--- src/rtl/serial_frame_sync.sv ---
// serial_frame_sync: hunts a serial bit stream for a sync word, deserialises a
// fixed-length payload MSB-first into bytes and hands them out through a small
// FIFO on a valid/ready byte interface.
module serial_frame_sync #(
    parameter logic [7:0] SYNC_WORD   = 8'hA5,
    parameter int         FRAME_BYTES = 4,
    parameter int         FIFO_DEPTH  = 4
) (
    input  logic       clk,
    input  logic       rst_n,
    input  logic       ena,
    input  logic       bit_in,
    input  logic       bit_valid,
    output logic [7:0] out_data,
    output logic       out_valid,
    input  logic       out_ready,
    output logic       locked,
    output logic       overflow
);
    localparam int AW = $clog2(FIFO_DEPTH);

    typedef enum logic {
        ST_HUNT,
        ST_PAYLOAD
    } state_t;

    state_t      state_q, state_d;
    logic [6:0]  window_q, window_d;     // last 7 bits seen while hunting
    logic [3:0]  hunt_cnt_q, hunt_cnt_d; // saturates at 8
    logic [6:0]  shreg_q, shreg_d;       // partial payload byte
    logic [2:0]  bit_cnt_q, bit_cnt_d;
    logic [3:0]  byte_cnt_q, byte_cnt_d;
    logic [AW:0] wr_ptr_q, wr_ptr_d;
    logic [AW:0] rd_ptr_q, rd_ptr_d;
    logic        overflow_q, overflow_d;

    logic [7:0]  mem [FIFO_DEPTH];

    logic        accept;
    logic [7:0]  win_shifted;
    logic [7:0]  byte_shifted;
    logic        push;
    logic        pop;
    logic        wr_en;
    logic        fifo_empty;
    logic        fifo_full;

    // Next-state logic: sync hunting, payload deserialisation and FIFO bookkeeping.
    always_comb begin
        state_d      = state_q;
        window_d     = window_q;
        hunt_cnt_d   = hunt_cnt_q;
        shreg_d      = shreg_q;
        bit_cnt_d    = bit_cnt_q;
        byte_cnt_d   = byte_cnt_q;
        overflow_d   = overflow_q;
        push         = 1'b0;

        accept       = ena & bit_valid;
        win_shifted  = {window_q, bit_in};
        byte_shifted = {shreg_q, bit_in};

        case (state_q)
            ST_HUNT: begin
                if (accept) begin
                    window_d = win_shifted[6:0];
                    if (hunt_cnt_q < 4'd8) begin
                        hunt_cnt_d = hunt_cnt_q + 4'd1;
                    end
                    // Needs 7 earlier bits plus this one since hunting began.
                    if (win_shifted == SYNC_WORD && hunt_cnt_q >= 4'd7) begin
                        state_d    = ST_PAYLOAD;
                        bit_cnt_d  = 3'd0;
                        byte_cnt_d = 4'd0;
                    end
                end
            end
            ST_PAYLOAD: begin
                if (accept) begin
                    shreg_d   = byte_shifted[6:0];
                    bit_cnt_d = bit_cnt_q + 3'd1;
                    if (bit_cnt_q == 3'd7) begin
                        push       = 1'b1;
                        bit_cnt_d  = 3'd0;
                        byte_cnt_d = byte_cnt_q + 4'd1;
                        if (byte_cnt_q == 4'(FRAME_BYTES - 1)) begin
                            // Frame done: force a fresh 8-bit sync search.
                            state_d    = ST_HUNT;
                            window_d   = 7'd0;
                            hunt_cnt_d = 4'd0;
                            byte_cnt_d = 4'd0;
                        end
                    end
                end
            end
            default: state_d = ST_HUNT;
        endcase

        fifo_empty = (wr_ptr_q == rd_ptr_q);
        fifo_full  = (wr_ptr_q[AW] != rd_ptr_q[AW]) &&
                     (wr_ptr_q[AW-1:0] == rd_ptr_q[AW-1:0]);
        pop        = ~fifo_empty & out_ready & ena;
        // A pop in the same cycle frees the slot the push needs.
        wr_en      = push & (~fifo_full | pop);
        if (push && fifo_full && !pop) begin
            overflow_d = 1'b1;
        end
        wr_ptr_d = wr_ptr_q + {{AW{1'b0}}, wr_en};
        rd_ptr_d = rd_ptr_q + {{AW{1'b0}}, pop};
    end

    // State register with asynchronous active-low reset.
    always_ff @(posedge clk or negedge rst_n) begin
        if (!rst_n) begin
            state_q    <= ST_HUNT;
            window_q   <= 7'd0;
            hunt_cnt_q <= 4'd0;
            shreg_q    <= 7'd0;
            bit_cnt_q  <= 3'd0;
            byte_cnt_q <= 4'd0;
            wr_ptr_q   <= '0;
            rd_ptr_q   <= '0;
            overflow_q <= 1'b0;
        end else begin
            state_q    <= state_d;
            window_q   <= window_d;
            hunt_cnt_q <= hunt_cnt_d;
            shreg_q    <= shreg_d;
            bit_cnt_q  <= bit_cnt_d;
            byte_cnt_q <= byte_cnt_d;
            wr_ptr_q   <= wr_ptr_d;
            rd_ptr_q   <= rd_ptr_d;
            overflow_q <= overflow_d;
        end
    end

    // FIFO storage; contents are meaningless once the pointers are reset.
    always_ff @(posedge clk) begin
        if (wr_en) begin
            mem[wr_ptr_q[AW-1:0]] <= byte_shifted;
        end
    end

    assign out_valid = ~fifo_empty;
    assign out_data  = fifo_empty ? 8'h00 : mem[rd_ptr_q[AW-1:0]];
    assign locked    = (state_q == ST_PAYLOAD);
    assign overflow  = overflow_q;

endmodule
--- config.mk ---
export PLATFORM = ihp-sg13g2
export DESIGN_NAME = serial_frame_sync
export DESIGN_NICKNAME = d
export VERILOG_FILES = /design/src/rtl/serial_frame_sync.sv
export SDC_FILE = /design/constraint.sdc
export NUM_CORES = 1
export LEC_CHECK = 0
export ABC_CLOCK_PERIOD_IN_PS = 1300
export BUFFER_PORTS_ARGS = -buffer_cell sg13g2_buf_2
export CAP_MARGIN = 5
export CORE_MARGIN = 20
export CORE_UTILIZATION = 40
export DETAILED_ROUTE_END_ITERATION = 6
export SYNTH_ARGS = -nofsm -noshare
export SYNTH_HDL_FRONTEND = slang
export SYNTH_SLANG_ARGS = --single-unit
--- constraint.sdc ---
create_clock -name clk -period 1.3 [get_ports clk]
set_input_delay 0.195 -clock clk [delete_from_list [all_inputs] [get_ports clk]]
set_output_delay 0.195 -clock clk [all_outputs]
set_load 0.02 [all_outputs]
==> results.sh, run 1 <==
export IMPL_hold_class="in2reg"
export IMPL_finalCriticalPeriod_ps=1290
export IMPL_drv_fanout=1
export IMPL_fp_row_count=30
export IMPL_wl_metal3_microns=3810
export IMPL_taps=0
export IMPL_drc=0
export IMPL_cp_start_kind="register"
export IMPL_p_sw_uw=1770
export IMPL_cts_root_buf="buf_4"
export IMPL_die_x_microns=158
export IMPL_grt_max_degree=17
export IMPL_cts_buffers=17
export IMPL_final_common_cell="dfrbpq_1"
export IMPL_first_global_vias=2211
export IMPL_fin_skew_ps=4.54
export IMPL_port_buffers=16
export IMPL_status="finished, violations left"
export IMPL_max_slew_margin_pct=85.1
export IMPL_vias=2089
export IMPL_final_nets=352
export IMPL_diodes=0
export IMPL_dr_wl_metal4_microns=138
export IMPL_p_int_uw=5930
export IMPL_path_max_fanout=5
export IMPL_fillCellCount=737
export IMPL_fp_dieH_microns=158
export IMPL_overflow=0
export IMPL_power_frac_clock_pct=20.3
export IMPL_insertion_delay_ps=340
export IMPL_clk_pin_slew_worst_paths_ps=30
export IMPL_ys_types=31
export IMPL_drt_iter0_markers=108
export IMPL_start_util_pct=41.8
export IMPL_rsz0062_at_grt="yes"
export IMPL_max_freq_mhz=778
export IMPL_final_max_slew_viol_count=0
export IMPL_drt_wl_total_microns=8730
export IMPL_syn_cell_area_sq_um=5600
export IMPL_cts_buffer_depth=2
export IMPL_drive_gt1_share_pct=15.0
export IMPL_ant_nets=0
export IMPL_grtUsageTotal_pct=5.21
export IMPL_vdd_drop_max_uv=13200
export IMPL_fin_util_pct=50.3
export IMPL_critical_path_class="reg2out"
export IMPL_syn_avg_cell_area_sq_um=22.0
export IMPL_drv_cap=0
export IMPL_fin_crit_sh_pct=98.9
export IMPL_syn_to_final_growth_pct=20.1
export IMPL_grt_pass1_wl_microns=14000
export IMPL_multi_input_area_sq_um=2160
export IMPL_dieArea_sq_um=25100
export IMPL_worstPathArrival_ps=1090
export IMPL_drt_pass1_iterations=4
export IMPL_yosys_warnings=1
export IMPL_hold_viol_final=0
export IMPL_worst_ep_required_time_ps=1110
export IMPL_antenna_found_initial=0
export IMPL_combPwrFrac_pct=26.3
export IMPL_p_per_area_nw_per_um2=1140
export IMPL_hold_ws_ps=87.3
export IMPL_ys_seq_area_share_pct=56.8
export IMPL_hpwl_microns=6210
export IMPL_coreArea_sq_um=13400
export IMPL_ios=17
export IMPL_layout_common_cells="dfrbpq_1, mux2_1, tiehi"
export IMPL_violations="max-fanout violations"
export IMPL_gp_congestion=0.473
export IMPL_cts_htree_levels=4
export IMPL_regArea_sq_um=3190
export IMPL_ys_ff_latch=65
export IMPL_power_share_sequential_pct=53.4
export IMPL_setup_viol=0
export IMPL_end_kind="output pin"
export IMPL_synthCells=255
export IMPL_cts_sinks=65
export IMPL_leakagePower_uw=0.460
export IMPL_via_per_inst=5.82
export IMPL_swShare_pct=23.0
export IMPL_metal2_length_microns=4790
export IMPL_wire_per_inst_microns=24.3
export IMPL_tightest_slew_ps=373
export IMPL_cts_tree="built"
[layer usage]
metal   vias to the layer above  share of wire (%)  track usage [%]
Metal5                        -                  0                0
Metal4                        0                1.6                0
Metal3                       37                 44             8.30
Metal2                      933                 55             13.1
Metal1                     1119                  -                -
[path summary, 6_finish.rpt]
check                                 to  cells past startpoint        start  slack (ps)
max in group asynchronous       overflow                      2        rst_n         900
min in group asynchronous  hunt_cnt_q[3]                      1        rst_n         100
max                          out_data[0]                      5  rd_ptr_q[0]          10
max reg2reg                hunt_cnt_q[2]                      5       locked          90
min reg2reg                     overflow                      2     overflow         280
min                          rd_ptr_q[1]                      3    out_ready          90
[area by class of cell]
cell class              count  share of cell area (%)
flip-flops and latches     65                    47.4
clock buffers              17                    5.82
clock inverters            15                    1.21
inverters                  15                    1.21
multi-input cells         160                    32.0
repair buffers             55                    8.84
tie cells                  32                    3.45
[synth_stat cells]
cell	number	area, sq um
nor2_1	9	65.3
nor4_1	2	21.8
nor3_1	7	63.5
a21oi_1	2	18.1
a221oi_1	1	14.5
tiehi	1	7.26
buf_8	3	70.8
xor2_1	1	14.5
a21o_1	9	114
a22oi_1	3	32.5
buf_1	6	43.5
dfrbpq_1	65	3180
inv_1	15	81.6
xnor2_1	9	131
nand2_1	14	102
or4_2	1	16.3
nand3_1	5	45.4
and4_1	2	29.0
mux2_1	40	726
nor2_2	1	10.9
buf_4	3	43.5
and2_1	15	136
nand4_1	6	65.3
nand3b_1	4	50.8
or2_2	1	10.9
or2_1	1	9.07
nor2b_1	1	9.07
mux4_1	8	305
nand2b_1	4	36.3
o21ai_1	14	127
buf_2	2	18.1
[through the flow]
step                std cells  power (uW)  TNS (ps)  worst slack [ps]  area [sq um]
floorplan                 286        5340         0              78.8          5830
global placement          319        5820         0              52.3          6050
detailed placement        319        5870         0              26.3          6050
CTS                       357        7640     -14.3             -6.68          6660
global route              359        8060      -563             -77.3          6730
finish                    359        7700         0              14.8          6730
[power by group through the flow]
stage | Clock (uW) | Combinational (uW) | Sequential (uW)
after floorplan | 0 | 1330 | 4010
after global placement | 0 | 1700 | 4120
after detailed placement | 0 | 1730 | 4130
after CTS | 1600 | 1920 | 4120
after global routing | 1690 | 2180 | 4190
final | 1570 | 2020 | 4110
[worst max-delay path: stages, from the launching register on]
cell and delay [ps]:
dfrbpq_2 200, buf_8 90, buf_2 80, mux4_1 210, and2_2 100, buf_8 80
[state kept, by name, indices dropped and copies added, names as in the netlist]
register	flops
mem	32
shreg_q	7
window_q	7
byte_cnt_q	4
hunt_cnt_q	4
bit_cnt_q	3
rd_ptr_q	3
wr_ptr_q	3
locked	1
overflow	1
[cells by family after synthesis]
group	count (synthesis)	share of synthesized area (%)
compound gates	29	5.47
xor+xnor	10	2.59
buf+inv	29	4.60
flops	65	56.8
mux	48	18.4
other cells	1	0.130
simple gates	73	12.0
[what timing repair did]
item,in CTS,in global routing
resized for setup,13,9
cloned,0,0
endpoints found under the setup margin,9,23
setup buffers,6,2
hold buffers,0,0
pin swaps,2,5
(Power assumes the default switching activity.)
==> inputs of run 2 (changes only) <==
Settings changed: PLACE_DENSITY from default to 0.62.
==> run 2 against run 1 <==
Global-route usage about the same. Largest power group unchanged. Critical endpoint is now out_data[1]. Critical path depth unchanged. Clock-buffer cell count unchanged. Clock skew about the same. Hold slack got worse by 3.8 ps. Setup slack improved by 2.6 ps. Routed wire length decreased by 0.79%. The flow still finishes with violations (max-fanout violations).
==> results.sh, run 2 (synthesis gave the netlist of run 1 again) <==
export IMPL_status="finished, violations left"
export IMPL_violations="max-fanout violations"
export IMPL_gp_congestion=0.483
export IMPL_setup_worst_path_start="rd_ptr_q[0]"
export IMPL_ant_nets=0
export IMPL_setup_viol=0
export IMPL_diodes=0
export IMPL_critical_path_class="reg2out"
export IMPL_drc=0
export IMPL_cts_sinks=65
export IMPL_grt_max_degree=17
export IMPL_end_kind="output pin"
export IMPL_port_buffers=16
export IMPL_cts_root_buf="buf_4"
export IMPL_clk_pin_slew_worst_paths_ps=30
export IMPL_start_util_pct=41.8
export IMPL_drv_fanout=1
export IMPL_max_slew_margin_pct=89.9
export IMPL_fin_crit_sh_pct=98.7
export IMPL_antenna_found_initial=0
export IMPL_fin_util_pct=50.3
export IMPL_insertion_delay_ps=330
export IMPL_fillCellCount=734
export IMPL_postLayoutCellArea_sq_um=6730
export IMPL_setup_tns_ps=0
export IMPL_final_max_slew_viol_count=0
export IMPL_fp_dieH_microns=158
export IMPL_grt_pass1_wl_microns=14100
export IMPL_final_common_cell="dfrbpq_1"
export IMPL_layout_common_cells="dfrbpq_1, mux2_1, tiehi"
export IMPL_drt_pass1_iterations=4
export IMPL_via_per_inst=5.86
export IMPL_largest_reg_flops=32
export IMPL_finalCriticalPeriod_ps=1280
export IMPL_cts_tree="built"
export IMPL_drive_gt1_share_pct=16.1
export IMPL_r2r_end="mem[3][7]"
export IMPL_crit_path_cell_trace="buf_8 -> buf_16 -> mux4_1 -> and2_1 -> buf_8"
export IMPL_r2r_slack_ps=110
export IMPL_syn_to_final_growth_pct=20.1
export IMPL_cts_htree_levels=4
export IMPL_cts_buffer_depth=2
export IMPL_worst_ep_required_time_ps=1110
export IMPL_setup_ws_ps=17.3
export IMPL_drt_wl_total_microns=8670
export IMPL_postPlaceCellArea_sq_um=6020
export IMPL_worstPathArrival_ps=1090
export IMPL_grtUsageTotal_pct=5.22
export IMPL_power_total_uw=7710
export IMPL_vias=2075
export IMPL_cts_buffers=17
export IMPL_drt_iter0_markers=60
export IMPL_post_place_ws_ps=67.4
export IMPL_endpoint="out_data[1]"
export IMPL_die_x_microns=158
export IMPL_metal2_length_microns=4640
export IMPL_vdd_drop_max_uv=13400
export IMPL_path_max_fanout=5
export IMPL_fp_row_count=30
export IMPL_reg2reg_from="wr_ptr_q[2]"
export IMPL_max_freq_mhz=780
export IMPL_wl_metal3_microns=3950
export IMPL_first_global_vias=2210
export IMPL_rsz0062_at_grt="yes"
export IMPL_final_nets=347
export IMPL_cp_slowest_stage_delay_ps=220
export IMPL_cpMostUsedCell="buf_8"
export IMPL_cp_start_kind="register"
export IMPL_hpwl_microns=6030
export IMPL_tightest_slew_ps=254
export IMPL_fin_skew_ps=4.20
export IMPL_wire_per_inst_microns=24.5
export IMPL_drv_cap=0
export IMPL_ios=17
export IMPL_dr_wl_metal4_microns=77
export IMPL_p_per_area_nw_per_um2=1150
export IMPL_overflow=0
export IMPL_slowest_stage="mux4_1"
export IMPL_reg2reg_depth=7
export IMPL_taps=0
export IMPL_hold_class="in2reg"
export IMPL_hold_viol_final=0
export IMPL_coreArea_sq_um=13400
export IMPL_leakagePower_uw=0.461
export IMPL_dieArea_sq_um=25100
## run 2: final cells by class
| type | instances | area [sq um] | share of cell area (%) |
|---|---|---|---|
| tie | 32 | 232 | 3.45 |
| multi-input combinational | 160 | 2160 | 32.0 |
| clock inverter | 15 | 81.6 | 1.21 |
| inverter | 15 | 81.6 | 1.21 |
| clock buffer | 17 | 392 | 5.82 |
| timing repair buffer | 50 | 593 | 8.81 |
| sequential | 65 | 3200 | 47.5 |
## run 2: per-layer routing
metal,GRT usage (%),part of all wire [%],up-vias
Metal3,8.79,46,19
Metal5,0,0,-
Metal4,0,0.89,0
Metal2,12.5,54,947
Metal1,-,-,1109
## run 2: power by group
group          total (uW)  switching [uW]  internal (uW)
Sequential           4130             376           3760
Combinational        2030             778           1250
Clock                1550             593            961
Total                7710            1750           5970
## run 2: how the worst min path moves through the flow
stage	start	end	slack, ps	cells past startpoint
detailed placement	overflow	overflow	270	2
CTS	out_ready	rd_ptr_q[1]	70	3
global route	out_ready	rd_ptr_q[1]	70	3
floorplan	rd_ptr_q[2]	rd_ptr_q[2]	270	1
global placement	overflow	overflow	270	2
finish	out_ready	rd_ptr_q[1]	80	3
## run 2: metrics by stage
stage                     hold slack [ps]  instances
after floorplan                       268        286
after global placement                275        314
after detailed placement              272        314
after CTS                            71.3        353
after global routing                 70.0        354
final                                83.5        354
## run 2: what timing repair did
action | in CTS | in global routing
pin swaps | 3 | 1
setup endpoints to repair | 9 | 23
hold buffers | 0 | 0
setup buffers | 7 | 1
gates resized for setup | 18 | 2
## run 2: worst max-delay path: cells and delay by family, from the launching register on
| family | cells | cell delay [ps] |
|---|---|---|
| buffers and inverters | 3 | 240 |
| multiplexers | 1 | 220 |
| AND/OR/NAND/NOR | 1 | 100 |
| flip-flops | 1 | 200 |
